`config.mk`:
```
export PLATFORM = asap7
export DESIGN_NAME = taxi_display
export DESIGN_NICKNAME = d
export VERILOG_FILES = /design/src/rtl/taxi_pkg.sv /design/src/rtl/bin2bcd20.sv /design/src/rtl/taxi_display.sv
export SDC_FILE = /design/constraint.sdc
export NUM_CORES = 1
export LEC_CHECK = 0
export BUFFER_PORTS_ARGS = -buffer_cell BUFx2_ASAP7_75t_R
export CAP_MARGIN = 15
export CORE_ASPECT_RATIO = 0.75
export CORE_MARGIN = 1
export CORE_UTILIZATION = 40
export CORNER = BC
export DETAILED_ROUTE_END_ITERATION = 7
export GPL_TIMING_DRIVEN = 0
export PLACE_DENSITY = 0.7
export SETUP_SLACK_MARGIN = 2.0
export SLEW_MARGIN = 20
export SYNTH_ARGS = -nofsm -noshare
export SYNTH_HDL_FRONTEND = slang
export SYNTH_SLANG_ARGS = --single-unit
export TNS_END_PERCENT = 50
```
`constraint.sdc`:
```
# times in ps, capacitances in fF
create_clock -name clk -period 470 [get_ports clk]
set_input_delay 23.5 -clock clk [delete_from_list [all_inputs] [get_ports clk]]
set_output_delay 23.5 -clock clk [all_outputs]
set_load 5 [all_outputs]
```
`src/rtl/taxi_pkg.sv`:
```
// Shared types, limits and segment table for the taxi meter display.
package taxi_pkg;

  typedef enum logic [1:0] {
    IDLE   = 2'd0,
    CONV   = 2'd1,
    UPDATE = 2'd2
  } state_t;

  localparam int unsigned BIN_W     = 20;
  localparam int unsigned BCD_W     = 24;
  localparam logic [19:0] SAT_LIMIT = 20'd999999;
  localparam logic [7:0]  BLANK     = 8'hFF;

  // Active-low segment pattern for one BCD digit, dp off.
  function automatic logic [7:0] digit_seg(input logic [3:0] d);
    case (d)
      4'd0:    digit_seg = 8'hC0;
      4'd1:    digit_seg = 8'hF9;
      4'd2:    digit_seg = 8'hA4;
      4'd3:    digit_seg = 8'hB0;
      4'd4:    digit_seg = 8'h99;
      4'd5:    digit_seg = 8'h92;
      4'd6:    digit_seg = 8'h82;
      4'd7:    digit_seg = 8'hF8;
      4'd8:    digit_seg = 8'h80;
      4'd9:    digit_seg = 8'h90;
      default: digit_seg = BLANK;
    endcase
  endfunction

  // Clamp a raw 32-bit reading to the six-digit display range.
  function automatic logic [19:0] sat20(input logic [31:0] v);
    sat20 = (v > 32'(SAT_LIMIT)) ? SAT_LIMIT : v[19:0];
  endfunction

endpackage

```
`src/rtl/bin2bcd20.sv`:
```
// Serial 20-bit binary to 6-digit BCD converter, one bit per clock.
module bin2bcd20
  import taxi_pkg::*;
(
  input  logic             clk,
  input  logic             rst,
  input  logic             start,
  input  logic [BIN_W-1:0] bin,
  output logic [BCD_W-1:0] bcd,
  output logic             done
);

  localparam int unsigned CNT_W = 5;

  logic [BIN_W-1:0] sh_q;
  logic [BCD_W-1:0] bcd_q;
  logic [BCD_W-1:0] adj_c;
  logic [CNT_W-1:0] cnt_q;
  logic             busy_q;

  // Add 3 to every nibble that would overflow past 9 after the next shift.
  always_comb begin
    adj_c = bcd_q;
    for (int i = 0; i < int'(BCD_W / 4); i++) begin
      if (bcd_q[4*i +: 4] >= 4'd5) adj_c[4*i +: 4] = bcd_q[4*i +: 4] + 4'd3;
    end
  end

  // Load on start, then shift one binary bit into the BCD field per clock.
  always_ff @(posedge clk or posedge rst) begin
    if (rst) begin
      sh_q   <= '0;
      bcd_q  <= '0;
      cnt_q  <= '0;
      busy_q <= 1'b0;
      done   <= 1'b0;
    end else begin
      done <= 1'b0;
      if (start) begin
        sh_q   <= bin;
        bcd_q  <= '0;
        cnt_q  <= '0;
        busy_q <= 1'b1;
      end else if (busy_q) begin
        {bcd_q, sh_q} <= {adj_c, sh_q} << 1;
        cnt_q         <= cnt_q + CNT_W'(1);
        if (cnt_q == CNT_W'(BIN_W - 1)) begin
          busy_q <= 1'b0;
          done   <= 1'b1;
        end
      end
    end
  end

  assign bcd = bcd_q;

endmodule

```
`src/rtl/taxi_display.sv`:
```
// Taxi meter 8-digit multiplexed display: periodic snapshot, BCD convert, scan out.
module taxi_display
  import taxi_pkg::*;
#(
  parameter int unsigned REFRESH_CYCLES = 200000,
  parameter int unsigned SCAN_CYCLES    = 1000
) (
  input  logic        clk,
  input  logic        rst,
  input  logic [31:0] distance,
  input  logic [31:0] money,
  output logic [7:0]  an,
  output logic [7:0]  seg,
  output logic        upd
);

  localparam int unsigned REF_W  = $clog2(REFRESH_CYCLES);
  localparam int unsigned SCAN_W = $clog2(SCAN_CYCLES);

  state_t             state_q, state_d;
  logic               start_c;
  logic               tick_c;
  logic               conv_done_c;
  logic [REF_W-1:0]   ref_cnt_q;
  logic [SCAN_W-1:0]  scan_cnt_q;
  logic [2:0]         idx_q;
  logic [BCD_W-1:0]   dist_bcd, money_bcd;
  logic               dist_done, money_done;
  logic [BCD_W-1:0]   dist_disp_q, money_disp_q;
  logic [3:0]         digit_c;
  logic               dp_c;
  logic               blank_c;
  logic [7:0]         seg_c;
  logic               unused_low_digits;

  assign tick_c      = (ref_cnt_q == REF_W'(REFRESH_CYCLES - 1));
  assign conv_done_c = dist_done & money_done;

  // Digits below display resolution are converted but never shown.
  assign unused_low_digits = ^{dist_disp_q[7:0], money_disp_q[7:0]};

  // Free-running refresh counter; its wrap is the snapshot tick.
  always_ff @(posedge clk or posedge rst) begin
    if (rst)         ref_cnt_q <= '0;
    else if (tick_c) ref_cnt_q <= '0;
    else             ref_cnt_q <= ref_cnt_q + REF_W'(1);
  end

  // FSM state register.
  always_ff @(posedge clk or posedge rst) begin
    if (rst) state_q <= IDLE;
    else     state_q <= state_d;
  end

  // Next state; ticks arriving outside IDLE are ignored.
  always_comb begin
    state_d = state_q;
    start_c = 1'b0;
    case (state_q)
      IDLE: begin
        if (tick_c) begin
          state_d = CONV;
          start_c = 1'b1;
        end
      end
      CONV:    if (conv_done_c) state_d = UPDATE;
      UPDATE:  state_d = IDLE;
      default: state_d = IDLE;
    endcase
  end

  bin2bcd20 u_dist_bcd (
    .clk   (clk),
    .rst   (rst),
    .start (start_c),
    .bin   (sat20(distance)),
    .bcd   (dist_bcd),
    .done  (dist_done)
  );

  bin2bcd20 u_money_bcd (
    .clk   (clk),
    .rst   (rst),
    .start (start_c),
    .bin   (sat20(money)),
    .bcd   (money_bcd),
    .done  (money_done)
  );

  // Snapshot the converted values and flag the update.
  always_ff @(posedge clk or posedge rst) begin
    if (rst) begin
      dist_disp_q  <= '0;
      money_disp_q <= '0;
      upd          <= 1'b0;
    end else begin
      upd <= (state_q == UPDATE);
      if (state_q == UPDATE) begin
        dist_disp_q  <= dist_bcd;
        money_disp_q <= money_bcd;
      end
    end
  end

  // Scan timer: step the lit digit every SCAN_CYCLES clocks.
  always_ff @(posedge clk or posedge rst) begin
    if (rst) begin
      scan_cnt_q <= '0;
      idx_q      <= '0;
    end else if (scan_cnt_q == SCAN_W'(SCAN_CYCLES - 1)) begin
      scan_cnt_q <= '0;
      idx_q      <= idx_q + 3'd1;
    end else begin
      scan_cnt_q <= scan_cnt_q + SCAN_W'(1);
    end
  end

  // Pick the digit for the current scan position, with dp and leading-zero blanking.
  always_comb begin
    digit_c = '0;
    dp_c    = 1'b0;
    blank_c = 1'b0;
    case (idx_q)
      3'd0: digit_c = money_disp_q[11:8];
      3'd1: digit_c = money_disp_q[15:12];
      3'd2: begin
        digit_c = money_disp_q[19:16];
        dp_c    = 1'b1;
      end
      3'd3: begin
        digit_c = money_disp_q[23:20];
        blank_c = (money_disp_q[23:20] == 4'd0);
      end
      3'd4: digit_c = dist_disp_q[11:8];
      3'd5: begin
        digit_c = dist_disp_q[15:12];
        dp_c    = 1'b1;
      end
      3'd6: begin
        digit_c = dist_disp_q[19:16];
        blank_c = (dist_disp_q[23:16] == 8'd0);
      end
      default: begin
        digit_c = dist_disp_q[23:20];
        blank_c = (dist_disp_q[23:20] == 4'd0);
      end
    endcase
    seg_c = blank_c ? BLANK : (digit_seg(digit_c) & {~dp_c, 7'h7F});
  end

  // Registered digit drivers.
  always_ff @(posedge clk or posedge rst) begin
    if (rst) begin
      an  <= BLANK;
      seg <= BLANK;
    end else begin
      an  <= ~(8'b1 << idx_q);
      seg <= seg_c;
    end
  end

endmodule

```
Word level (Yosys, flattened, before mapping)

Memory sizes are Yosys's and may differ from the RTL's.
Cells that the tools add are included.

Memories kept: 1
Bits in registers: 200
Input bits: 66
Output and inout bits: 17
Bits in read-only memories: 112

Add/sub/neg operators: 17
Reduce and logical (&&, ||, !) cells: 10
Shift-type cells: 1
$lt $le $gt $ge: 14
Eq/ne operators: 14
Mux-type cells: 49
Bitwise logic cells: 4

Memories:

| name            | words | bits a word | read ports | clocked after Yosys merged registers in | wr ports | RTL line       | source |
|---|---|---|---|---|---|---|---|
| (no name shown) | 16    | 7           | 1          | 0                                       | 0        | taxi_pkg.sv:17 | `case (d)` |

Operator list:

| cell                                                            | count |
|---|---|
| two-way mux 20 bit                                              | 6 |
| two-way mux 24 bit                                              | 4 |
| greater-than comparator 32 x 20 -> 1 bit, second input constant | 2 |
| >= comparator 4 x 3 -> 1 bit, second input constant             | 12 |
| adder 4 x 2 -> 4 bit, second input constant                     | 10 |
| two-way mux 4 bit                                               | 10 |
| one-hot mux 4 bit (7 select lines)                              | 1 |
| two-way mux 5 bit                                               | 4 |
| adder 18 x 1 -> 18 bit, second input constant                   | 1 |
| equality test 18 bit, second input constant                     | 1 |
| two-way mux 18 bit                                              | 1 |
| two-way mux 1 bit                                               | 15 |
| adder 10 x 1 -> 10 bit, second input constant                   | 1 |
| adder 5 x 1 -> 5 bit, second input constant                     | 2 |
| equality test 10 bit, second input constant                     | 1 |
| equality test 5 bit, second input constant                      | 2 |
| two-way mux 10 bit                                              | 1 |
| equality test 3 bit, second input constant                      | 3 |
| AND 8 bit                                                       | 1 |
| logical NOT 4 bit                                               | 2 |
| logical NOT 8 bit                                               | 1 |
| two-way mux 8 bit                                               | 1 |
| inverter 8 bit                                                  | 1 |
| left shift 1 x 3 -> 8 bit, first input constant                 | 1 |
| 19 further kinds                                                | 25 |

Longest topological paths before layout

Gate-level depths: netlist of run 1.

Word-level depth: 6
Mapped depth: 9
Mapped depth without buffers: 7

Cells and area by module

Synthesis of run 1 repeated with hierarchy kept, for this count alone.

Cells, all modules: 1,017
Area, all modules: 147.200 µm²

Modules (own cells, without submodules):

| module       | cells an instance | area each (µm²) | instances |
|---|---|---|---|
| bin2bcd20    | 296               | 42.092          | 2 |
| taxi_display | 425               | 63.015          | 1 |

Least setup slack after synthesis of run 1

No wires, ideal clock.

Kind: flip-flop to flip-flop
Start: register ref_cnt_q[0]
End: register ref_cnt_q[17]
Cell stages (with the launch flop): 8
Slack: 218.9 ps
Library setup time: 14.6 ps
Buffers on the path: 0
Arrival time: 236.4 ps
Path through: DFFASRHQNx1 -> OR4x1 -> OR4x1 -> OR3x1 -> OR3x1 -> OR4x1 -> INVx1 -> AO21x2

Word-level cells in the longest chain between the ends: 2

Ends and longest elaborated chain:

| what                                                                  | RTL line                               | source |
|---|---|---|
| from (decl)                                                           | taxi_display.sv:24                     | `logic [REF_W-1:0] ref_cnt_q;` |
| from (signal assigned)                                                | taxi_display.sv:46                     | `else ref_cnt_q <= ref_cnt_q + REF_W'(1);` |
| adder 18 x 1 -> 18 bit / equality test 18 bit (equally long branches) | taxi_display.sv:46, taxi_display.sv:36 |  |
| two-way mux 18 bit *                                                  | taxi_display.sv:45                     | `else if (tick_c) ref_cnt_q <= '0;` |

Every way passes the cells marked *; elsewhere a longest branch is shown, timed or not.
A chain may end at the register's enable or synchronous reset.

Worst setup path after layout of run 1

Start: register ref_cnt_q[0]
End: register u_money_bcd.sh_q[7]

Word-level cells in the longest chain between the ends: 4

Ends and longest elaborated chain:

| what                                                            | RTL line           | source |
|---|---|---|
| equality test 18 bit *                                          | taxi_display.sv:36 | `assign tick_c = (ref_cnt_q == REF_W'(REFRESH_CYCLES - 1));` |
| two-way mux 1 bit *                                             | taxi_display.sv:61 | `if (tick_c) begin` |
| two-way mux 1 bit *                                             | taxi_display.sv:59 | `case (state_q)` |
| two-way mux 20 bit / nonzero test 2 bit (equally long branches) | -                  |  |
| to (signal assigned)                                            | bin2bcd20.sv:40    | `sh_q <= bin;` |
| to (signal assigned)                                            | bin2bcd20.sv:45    | `{bcd_q, sh_q} <= {adj_c, sh_q} << 1;` |
| to (decl)                                                       | bin2bcd20.sv:15    | `logic [BIN_W-1:0] sh_q;` |

Marks and branches as above.

==> results of run 1 <==
-- worst max-delay path, cell delays in order (launching register included) --
cell and delay (ps):
DFFASRHQNx1 56, OR5x1 45, NOR2x1 14, AND5x1 37
NAND2x2 14, OR3x1 27, BUFx3 21, OA211x2 28
AO21x1 16, BUFx2 13
-- state kept, by name (all words and copies together), names as in the netlist --
register / flops
ref_cnt_q: 18
money_disp_q: 16
u_money_bcd.cnt_q: 5
u_money_bcd.busy_q: 1
u_dist_bcd.bcd: 24
state_q: 2
idx_q: 3
u_money_bcd.sh_q: 20
u_dist_bcd.busy_q: 1
u_dist_bcd.done: 1
upd: 1
an: 8
u_dist_bcd.sh_q: 20
seg: 8
u_money_bcd.done: 1
scan_cnt_q: 10
u_money_bcd.bcd: 24
dist_disp_q: 16
u_dist_bcd.cnt_q: 5
-- through the flow --
step           worst slack, ps  area, um2
2_1_floorplan              196        149
3_3_place_gp               130        159
3_5_place_dp               203        160
4_1_cts                    187        175
5_1_grt                    178        175
6_report                   189        175
-- worst paths after layout --
check                              startpoint                    to  slack (ps)  cells after the start
worst max-delay path             ref_cnt_q[0]   u_money_bcd.sh_q[7]         189                      9
worst max register to register   ref_cnt_q[0]   u_money_bcd.sh_q[7]         189                      9
worst min-delay path                money[13]  u_money_bcd.sh_q[13]         0.7                      4
worst min register to register  scan_cnt_q[0]         scan_cnt_q[0]          39                      0
max in group asynchronous                 rst   u_money_bcd.sh_q[7]         315                      7
min in group asynchronous                 rst                seg[1]           2                      4
-- power by group --
group	switching, mW	total (mW)	leakage, nW	internal (mW)
clock network	0.253	0.638	6.75	0.386
logic	0.0342	0.0579	71.0	0.0236
registers	0	0.334	18.7	0.334
total	0.287	1.03	96.5	0.743
-- cells by family (layout without fill, tap and decap cells) --
| group | count (synthesis) | after routing | synth area share [%] |
|---|---|---|---|
| buffers and inverters | 138 | 358 | 5.34 |
| AND/OR/NAND/NOR | 316 | 316 | 20.2 |
| flip-flops | 184 | 184 | 49.3 |
| XOR/XNOR | 36 | 36 | 4.08 |
| adder cells (fa/ha/maj) | 1 | 1 | 0.0928 |
| other | 1 | 184 | 0.0309 |
| AO/OA/AOI/OAI | 277 | 277 | 21.0 |
-- area by class of cell --
| class | count | area, um2 |
|---|---|---|
| timing repair buffer | 190 | 14.6 |
| inverter | 87 | 3.86 |
| clock buffer | 22 | 6.20 |
| buffer | 51 | 3.75 |
| tap | 120 | 3.50 |
| fill | 1671 | 176 |
| clock inverter | 8 | 0.962 |
| sequential | 184 | 69.8 |
| multi-input combinational | 630 | 64.1 |
| tie | 184 | 8.05 |
-- routing by layer --
layer  vias to the layer above  routed length (um)
M1                        3861                   -
M6                           0                   0
M2                        5683                1140
M5                           0                  35
M3                         575                1360
M4                          52                 284
M7                           -                   0
-- synth_stat cells, types with 5 or more instances --
library cell / n / area share [%]
NAND2x1: 109 / 6.7
INVx1: 87 / 2.7
OA22x2: 7 / 0.72
OR2x2: 15 / 0.93
AND4x1: 5 / 0.36
AND5x1: 7 / 0.58
AO32x1: 12 / 0.99
XNOR2x2: 19 / 2.2
OR5x1: 6 / 0.49
OA211x2: 49 / 4.0
NOR2x1: 20 / 1.2
OAI21x1: 17 / 1.4
AND3x1: 35 / 2.2
OR3x1: 45 / 2.8
OR4x1: 12 / 0.87
AO21x1: 102 / 6.3
AOI21x1: 19 / 1.6
AND2x2: 58 / 3.6
OA21x2: 53 / 3.8
DFFASRHQNx1: 184 / 49
BUFx2: 49 / 2.5
AOI211x1: 11 / 1.4
XOR2x2: 17 / 1.9
==> impl_metrics.csv, run 1 <==
group,metric,value,unit
power_and_ir_drop,p_total,1.03,mW
grt,grt.total_usage,7.98,%
clock_tree,clockBufferDepth,2,
grt,grt_max_degree,54,
flow_run,drv_cap,0,
hold_path,hold_path_class,"input port to register",
detailed_routing,drt_first_pass_iters,4,
power_and_ir_drop,p_leak,96.5,nW
place,gp_congestion,0.560,
die,start_util,40.3,%
synth,async_flop_share,100,%
sta,finalCritPeriodShare,59.7,%
synth,synthFlopType,"DFFASRHQNx1",
detailed_routing,drcViolationCount,0,
synth,yosysWarningCount,1,
synth,syn_area,141,um2
place,dp_hpwl,1970,um
clock_tree,numClockSinks,184,
sta,tightest_slew,92.0,ps
sta,tns,0,ps
power_and_ir_drop,ir_drop,4.15,mV
clock_tree,clk_pin_slew_worst_paths,13,ps
grt,top_usage_layer,"M2",
clock_tree,hold_buffers,104,
power_and_ir_drop,power.density,5890,mW/mm2
clock_tree,clkLatencyLatePin,61,ps
clock_tree,htreeDepth,4,
sta,fmax,3.56,GHz
grt,grt_pass1_wl,4560,um
final_layout,most-common-layout-cells,"237 x BUFx2, 184 x DFFASRHQNx1, 184 x TIEHIx1",
clock_tree,cts_root_buf,"BUFx8",
sta,drv_slew,0,
sta,hold_viol,0,
worst_setup_path,start_kind,"register",
detailed_routing,routedWlPerCell,1.91,um
synth,synth.ff_latch_count,184,
sta,setup_viol,0,
sta,post-route-min-period,281,ps
clock_tree,cts_setup_buffers,0,
worst_setup_path,path_max_fanout,10,
detailed_routing,ant_nets,0,
grt,grt-ovfl-total,0,
clock_tree,cts_buffers,17,
die,die_h,18.3,um
detailed_routing,viasPerCell,6.89,
worst_setup_path,arrival,336,ps
final_layout,fin_util,49.8,%
clock_tree,cts_resized,0,
worst_setup_path,end_kind,"register",
synth,seq_area_frac_synth,49.3,%
synth,postSynthAreaPerCell,0.148,um2
worst_setup_path,worstPathRequired,525,ps
grt,gr-usage-m4,2.78,%
final_layout,drive_gt1_share,36.4,%
place,placed_cells,1341,
grt,m2_usage,20.1,%
die,core,351,um2
final_layout,final_cell_count_no_fill,1476,
detailed_routing,drt_first_iter_violations,296,
grt,gr-usage-m3,15.2,%
status,status,"finished, final reports clean",
sta,timing.hold.ws,0.672,ps
worst_setup_path,critPathKind,"register to register",
die,placementRows,60,
sta,relSlewSlack,71.3,%
detailed_routing,routed_wl,2820,um
final_layout,area_delta_synth_final,23.6,%
grt,grt_pass1_vias,9194,
place,io_buffers,82,
synth,syn_inst,953,
die,die-width,23.7,um
final_layout,diodes,0,
die,boundaryPins,83,
die,die_area,434,um2
sta,rsz0062_at_grt,"no",
final_layout,layout_commonest_cell,"BUFx2",
clock_tree,cts_tree,"done",
detailed_routing,vias,10200,
sta,skew,5.53,ps
synth,yosysUniqueCellTypes,34,
final_layout,num-nets-final,1411,
Note: power is estimated with default switching activity, not from simulation.
==> run 2: changes to the inputs <==
--- a/config.mk
+++ b/config.mk
@@ -13,7 +13,7 @@
 export CORNER = BC
 export DETAILED_ROUTE_END_ITERATION = 7
 export GPL_TIMING_DRIVEN = 0
-export PLACE_DENSITY = 0.7
+export PLACE_DENSITY = 0.68
 export SETUP_SLACK_MARGIN = 2.0
 export SLEW_MARGIN = 20
 export SYNTH_ARGS = -nofsm -noshare
==> constraint.sdc (replaced) <==
# times in ps, capacitances in fF
create_clock -name clk -period 260 [get_ports clk]
set_input_delay 13 -clock clk [delete_from_list [all_inputs] [get_ports clk]]
set_output_delay 13 -clock clk [all_outputs]
set_load 5 [all_outputs]
==> impl_metrics.csv, run 2 (synthesis results as in run 1) <==
group,metric,value,unit
worst_setup_path,start_kind,"register",
status,violations,"hold timing",
detailed_routing,ant_nets,0,
die,start_util,40.3,%
worst_setup_path,end_kind,"register",
clock_tree,clk_pin_slew_worst_paths,18,ps
final_layout,multi_input_area,64.1,um2
die,core,351,um2
place,io_buffers,82,
sta,tns,0,ps
power_and_ir_drop,power.density,10600,mW/mm2
detailed_routing,drt_first_pass_iters,4,
worst_setup_path,worstPathRequired,318,ps
die,boundaryPins,83,
detailed_routing,viasPerCell,6.85,
final_layout,fin_util,51.1,%
detailed_routing,drcViolationCount,0,
detailed_routing,vias,10500,
power_and_ir_drop,ir_drop,7.48,mV
sta,timing.hold.ws,-0.103,ps
place,dp_hpwl,1970,um
clock_tree,clockBufferDepth,2,
sta,fmax,3.93,GHz
clock_tree,cts_buffers,17,
die,die-width,23.7,um
grt,grt_pass1_vias,9536,
detailed_routing,routed_wl,2930,um
clock_tree,cts_tree,"done",
final_layout,diodes,0,
grt,grt_pass1_wl,4760,um
sta,relSlewSlack,59.1,%
die,die_area,434,um2
place,gp_congestion,0.566,
sta,hold_viol,1,
hold_path,hold_path_class,"input port to register",
final_layout,nFillCells,1659,
worst_setup_path,path_max_fanout,4,
grt,grt.total_usage,8.32,%
die,placementRows,60,
sta,setup_viol,0,
sta,post-route-min-period,254,ps
sta,tightest_slew,131,ps
worst_setup_path,arrival,312,ps
detailed_routing,drt_first_iter_violations,289,
clock_tree,numClockSinks,184,
clock_tree,htreeDepth,4,
worst_setup_path,critPathKind,"register to register",
detailed_routing,routedWlPerCell,1.91,um
final_layout,drive_gt1_share,38.9,%
flow_run,drv_cap,0,
sta,drv_slew,0,
final_layout,layout_commonest_cell,"BUFx2",
status,status,"finished with violations",
sta,rsz0062_at_grt,"yes",
final_layout,most-common-layout-cells,"275 x BUFx2, 184 x DFFASRHQNx1, 184 x TIEHIx1",
sta,finalCritPeriodShare,97.8,%
clock_tree,cts_root_buf,"BUFx8",
final_layout,ff_latch_area,69.8,um2
sta,skew,6.62,ps
power_and_ir_drop,p_total,1.89,mW
grt,grt-ovfl-total,0,
grt,grt_max_degree,58,
power_and_ir_drop,p_leak,99.7,nW
die,die_h,18.3,um
clock_tree,clkLatencyLatePin,64,ps
final_layout,num-nets-final,1463,
final_layout,area_delta_synth_final,26.8,%
==> run 2: what timing repair did <==
action / in CTS / in global routing
gates resized for setup: 0 / 3
setup endpoints to repair: 53 / 23
pin swaps: 1 / 1
hold endpoints to repair: 83 / 0
hold buffers: 146 / 0
setup buffers: 6 / 5
==> run 2: path summary, 6_finish.rpt <==
path / cells past startpoint / startpoint / slack [ps] / end
max: 7 / ref_cnt_q[7] / 6 / ref_cnt_q[17]
min: 5 / money[13] / -0.1 / u_money_bcd.sh_q[13]
max reg2reg: 7 / ref_cnt_q[7] / 6 / ref_cnt_q[17]
min reg2reg: 0 / scan_cnt_q[0] / 39 / scan_cnt_q[0]
max in group asynchronous: 8 / rst / 146 / u_money_bcd.sh_q[8]
min in group asynchronous: 6 / rst / 6 / dist_disp_q[11]
==> run 2: report_power, final <==
group | internal [mW] | leakage (nW) | switching [mW]
logic | 0.0563 | 74.1 | 0.0670
registers | 0.603 | 18.7 | 0
clock network | 0.680 | 6.88 | 0.489
==> run 2: worst max-delay path: stages (launching register included) <==
cell and delay, ps:
DFFASRHQNx1 50, OR4x1 36, OR4x1 36, OR3x1 30
OR3x1 30, OR4x1 34, AND3x1 16, AO21x2 18
==> run 2: area by class of cell <==
type                            count  share of cell area (%)
Tie cell                          184                    4.49
Clock buffer                       20                    3.26
Sequential cell                   184                    38.9
Multi-Input combinational cell    630                    35.7
Timing Repair Buffer              242                    10.3
Buffer                             51                    2.11
Clock inverter                     12                    1.05
Inverter                           87                    2.15
Tap cell                          120                    1.95
==> run 2: layer usage <==
| layer | vias up | GRT usage [%] | routed length (um) |
|---|---|---|---|
| M1 | 3967 | - | - |
| M3 | 584 | 15.6 | 1410 |
| M6 | 0 | 0 | 0 |
| M5 | 0 | 1.74 | 48 |
| M4 | 44 | 2.40 | 278 |
| M2 | 5888 | 21.3 | 1190 |
| M7 | - | 0 | 0 |
==> run 2: stage by stage <==
step                std cells  setup slack [ps]  area [um2]  hold slack, ps
floorplan                1136              8.94         149            15.9
global placement         1338             -6.57         159            29.0
detailed placement       1341             -6.47         160            29.1
CTS                      1525              3.92         179           0.550
global route             1530              1.64         179            1.88
finish                   1530              5.71         179          -0.103
==> run 3: changes to the inputs <==
--- a/config.mk
+++ b/config.mk
@@ -14,6 +14,7 @@
 export DETAILED_ROUTE_END_ITERATION = 7
 export GPL_TIMING_DRIVEN = 0
 export PLACE_DENSITY = 0.68
+export RECOVER_POWER = 100
 export SETUP_SLACK_MARGIN = 2.0
 export SLEW_MARGIN = 20
 export SYNTH_ARGS = -nofsm -noshare
==> impl_metrics.csv, run 3 (synthesis results as in run 1) <==
group,metric,value,unit
detailed_routing,drcViolationCount,0,
clock_tree,clkLatencyLatePin,60,ps
die,start_util,40.3,%
grt,grt_max_degree,58,
power_and_ir_drop,ir_drop,7.50,mV
detailed_routing,route.m3.wl,1420,um
place,io_buffers,82,
final_layout,area_delta_synth_final,26.3,%
hold_path,hold_path_class,"input port to register",
worst_setup_path,critPathTopFamily,"simple AND/OR/NAND/NOR gates",
clock_tree,cts_buffers,17,
grt,grt.total_usage,8.32,%
sta,post-route-min-period,254,ps
grt,grt-ovfl-total,0,
worst_setup_path,worstPathRequired,308,ps
clock_tree,cts_root_buf,"BUFx8",
sta,rsz0062_at_grt,"yes",
power_and_ir_drop,p_total,1.89,mW
worst_setup_path,path_depth,7,
worst_setup_path,cp_slowest_cell,"DFFASRHQNx1",
sta,finalCritPeriodShare,97.7,%
sta,setup_viol,0,
power_and_ir_drop,p_leak,98.8,nW
worst_setup_path,start_kind,"register",
worst_setup_path,r2r_setup_slack,6,ps
worst_setup_path,crit_buf_inv,1,
sta,skew,5.98,ps
power_and_ir_drop,p_sw_share,29.4,%
place,dp_hpwl,1970,um
die,core,351,um2
die,boundaryPins,83,
detailed_routing,vias,10500,
detailed_routing,viasPerCell,6.88,
detailed_routing,drt_first_iter_violations,254,
worst_setup_path,arrival,302,ps
sta,fmax,3.93,GHz
grt,m2_usage,21.3,%
worst_setup_path,r2r-start,"ref_cnt_q[7]",
grt,grt_pass1_vias,9536,
power_and_ir_drop,clkPwrFrac,61.8,%
final_layout,fin_util,50.9,%
final_layout,final_cell_count_no_fill,1530,
worst_setup_path,cp_slowest_stage_delay,50,ps
hold_path,whs_path_depth,5,
power_and_ir_drop,p_int,1.33,mW
worst_setup_path,crit_start,"ref_cnt_q[7]",
worst_setup_path,end_kind,"register",
power_and_ir_drop,pwr-share-seq,31.9,%
status,status,"finished, final reports clean",
flow_run,drv_cap,0,
final_layout,drive_gt1_share,38.9,%
clock_tree,clk_pin_slew_worst_paths,13,ps
place,gp_congestion,0.566,
die,die_area,434,um2
worst_setup_path,path_max_fanout,4,
detailed_routing,routed_wl,2930,um
final_layout,layout_commonest_cell,"BUFx2",
worst_setup_path,critPathKind,"register to register",
final_layout,most-common-layout-cells,"280 x BUFx2, 184 x DFFASRHQNx1, 184 x TIEHIx1",
detailed_routing,routedWlPerCell,1.92,um
hold_path,hp-start,"money[13]",
worst_setup_path,r2r_cells,7,
detailed_routing,wl_m2,1190,um
grt,gr-usage-m3,15.6,%
detailed_routing,ant_nets,0,
place,placed_cells,1341,
worst_setup_path,path_cells,"OR4x1 > OR4x1 > OR3x1 > OR3x1 > OR4x1 > INVx1 > AO21x2",
grt,gr-usage-m4,2.40,%
power_and_ir_drop,p_switching,0.556,mW
sta,tns,0,ps
sta,hold_viol,0,
detailed_routing,wl_m4,276,um
clock_tree,clockBufferDepth,2,
clock_tree,htreeDepth,4,
die,placementRows,60,
final_layout,num-nets-final,1463,
grt,grt_pass1_wl,4760,um
sta,drv_slew,0,
detailed_routing,drt_first_pass_iters,4,
clock_tree,numClockSinks,184,
power_and_ir_drop,power.density,10600,mW/mm2
final_layout,diodes,0,
power_and_ir_drop,combPwrFrac,6.3,%
die,die_h,18.3,um
sta,relSlewSlack,44.0,%
worst_setup_path,crit_path_frequent_cell,"OR4x1",
sta,tightest_slew,179,ps
die,die-width,23.7,um
clock_tree,cts_tree,"done",
grt,top_usage_layer,"M2",
==> run 3: cell count changes in the layout (fill, tap and decap cells not counted) <==
cell	change
BUFx2	+5
BUFx4f	+1
BUFx16f	-3
BUFx3	-3
==> run 3: tightest hold or removal path, stage by stage <==
cell and delay (ps):
BUFx2 10, BUFx2 12, BUFx2 13, BUFx2 13
AO21x1 15
==> run 3: timing repair <==
action	CTS	global route
endpoints found under the setup margin	53	23
setup buffers	6	5
hold buffers	146	0
hold endpoints to repair	83	0
pin swaps	1	1
resized for setup	0	3
==> run 3: path summary, 6_finish.rpt <==
check / endpoint
max: ref_cnt_q[17]
min: u_money_bcd.sh_q[13]
max reg2reg: ref_cnt_q[17]
min reg2reg: scan_cnt_q[0]
max in group asynchronous: u_money_bcd.sh_q[2]
min in group asynchronous: dist_disp_q[11]
==> run 3: area by class of cell <==
| class | count | area [um2] |
|---|---|---|
| tie | 184 | 8.05 |
| multi-input combinational | 630 | 64.1 |
| buffer | 51 | 3.79 |
| clock inverter | 12 | 1.88 |
| timing repair buffer | 242 | 17.8 |
| clock buffer | 20 | 5.85 |
| tap | 120 | 3.50 |
| sequential | 184 | 69.8 |
| fill | 1663 | 172 |
| inverter | 87 | 3.86 |
==> run 3: per-stage QoR <==
step	area [um2]	worst slack, ps	hold WS (ps)
2_1_floorplan	149	8.94	15.9
3_3_place_gp	159	-6.57	29.0
3_5_place_dp	160	-6.47	29.1
4_1_cts	179	3.92	0.550
5_1_grt	179	1.64	1.88
6_report	179	5.85	2.63
==> run 3: power groups by stage <==
stage | clock network [mW] | logic (mW) | registers [mW]
2_1_floorplan | 0 | 0.0437 | 0.617
3_3_place_gp | 0 | 0.0721 | 0.617
3_5_place_dp | 0 | 0.0791 | 0.617
4_1_cts | 1.18 | 0.121 | 0.603
5_1_grt | 1.22 | 0.126 | 0.602
6_report | 1.17 | 0.118 | 0.603
==> run 3: per-layer routing <==
layer	part of all wire, %	vias to the layer above
M1	-	3967
M2	41	5921
M3	48	595
M4	9.4	47
M5	1.6	0
M6	0	0
M7	0	-
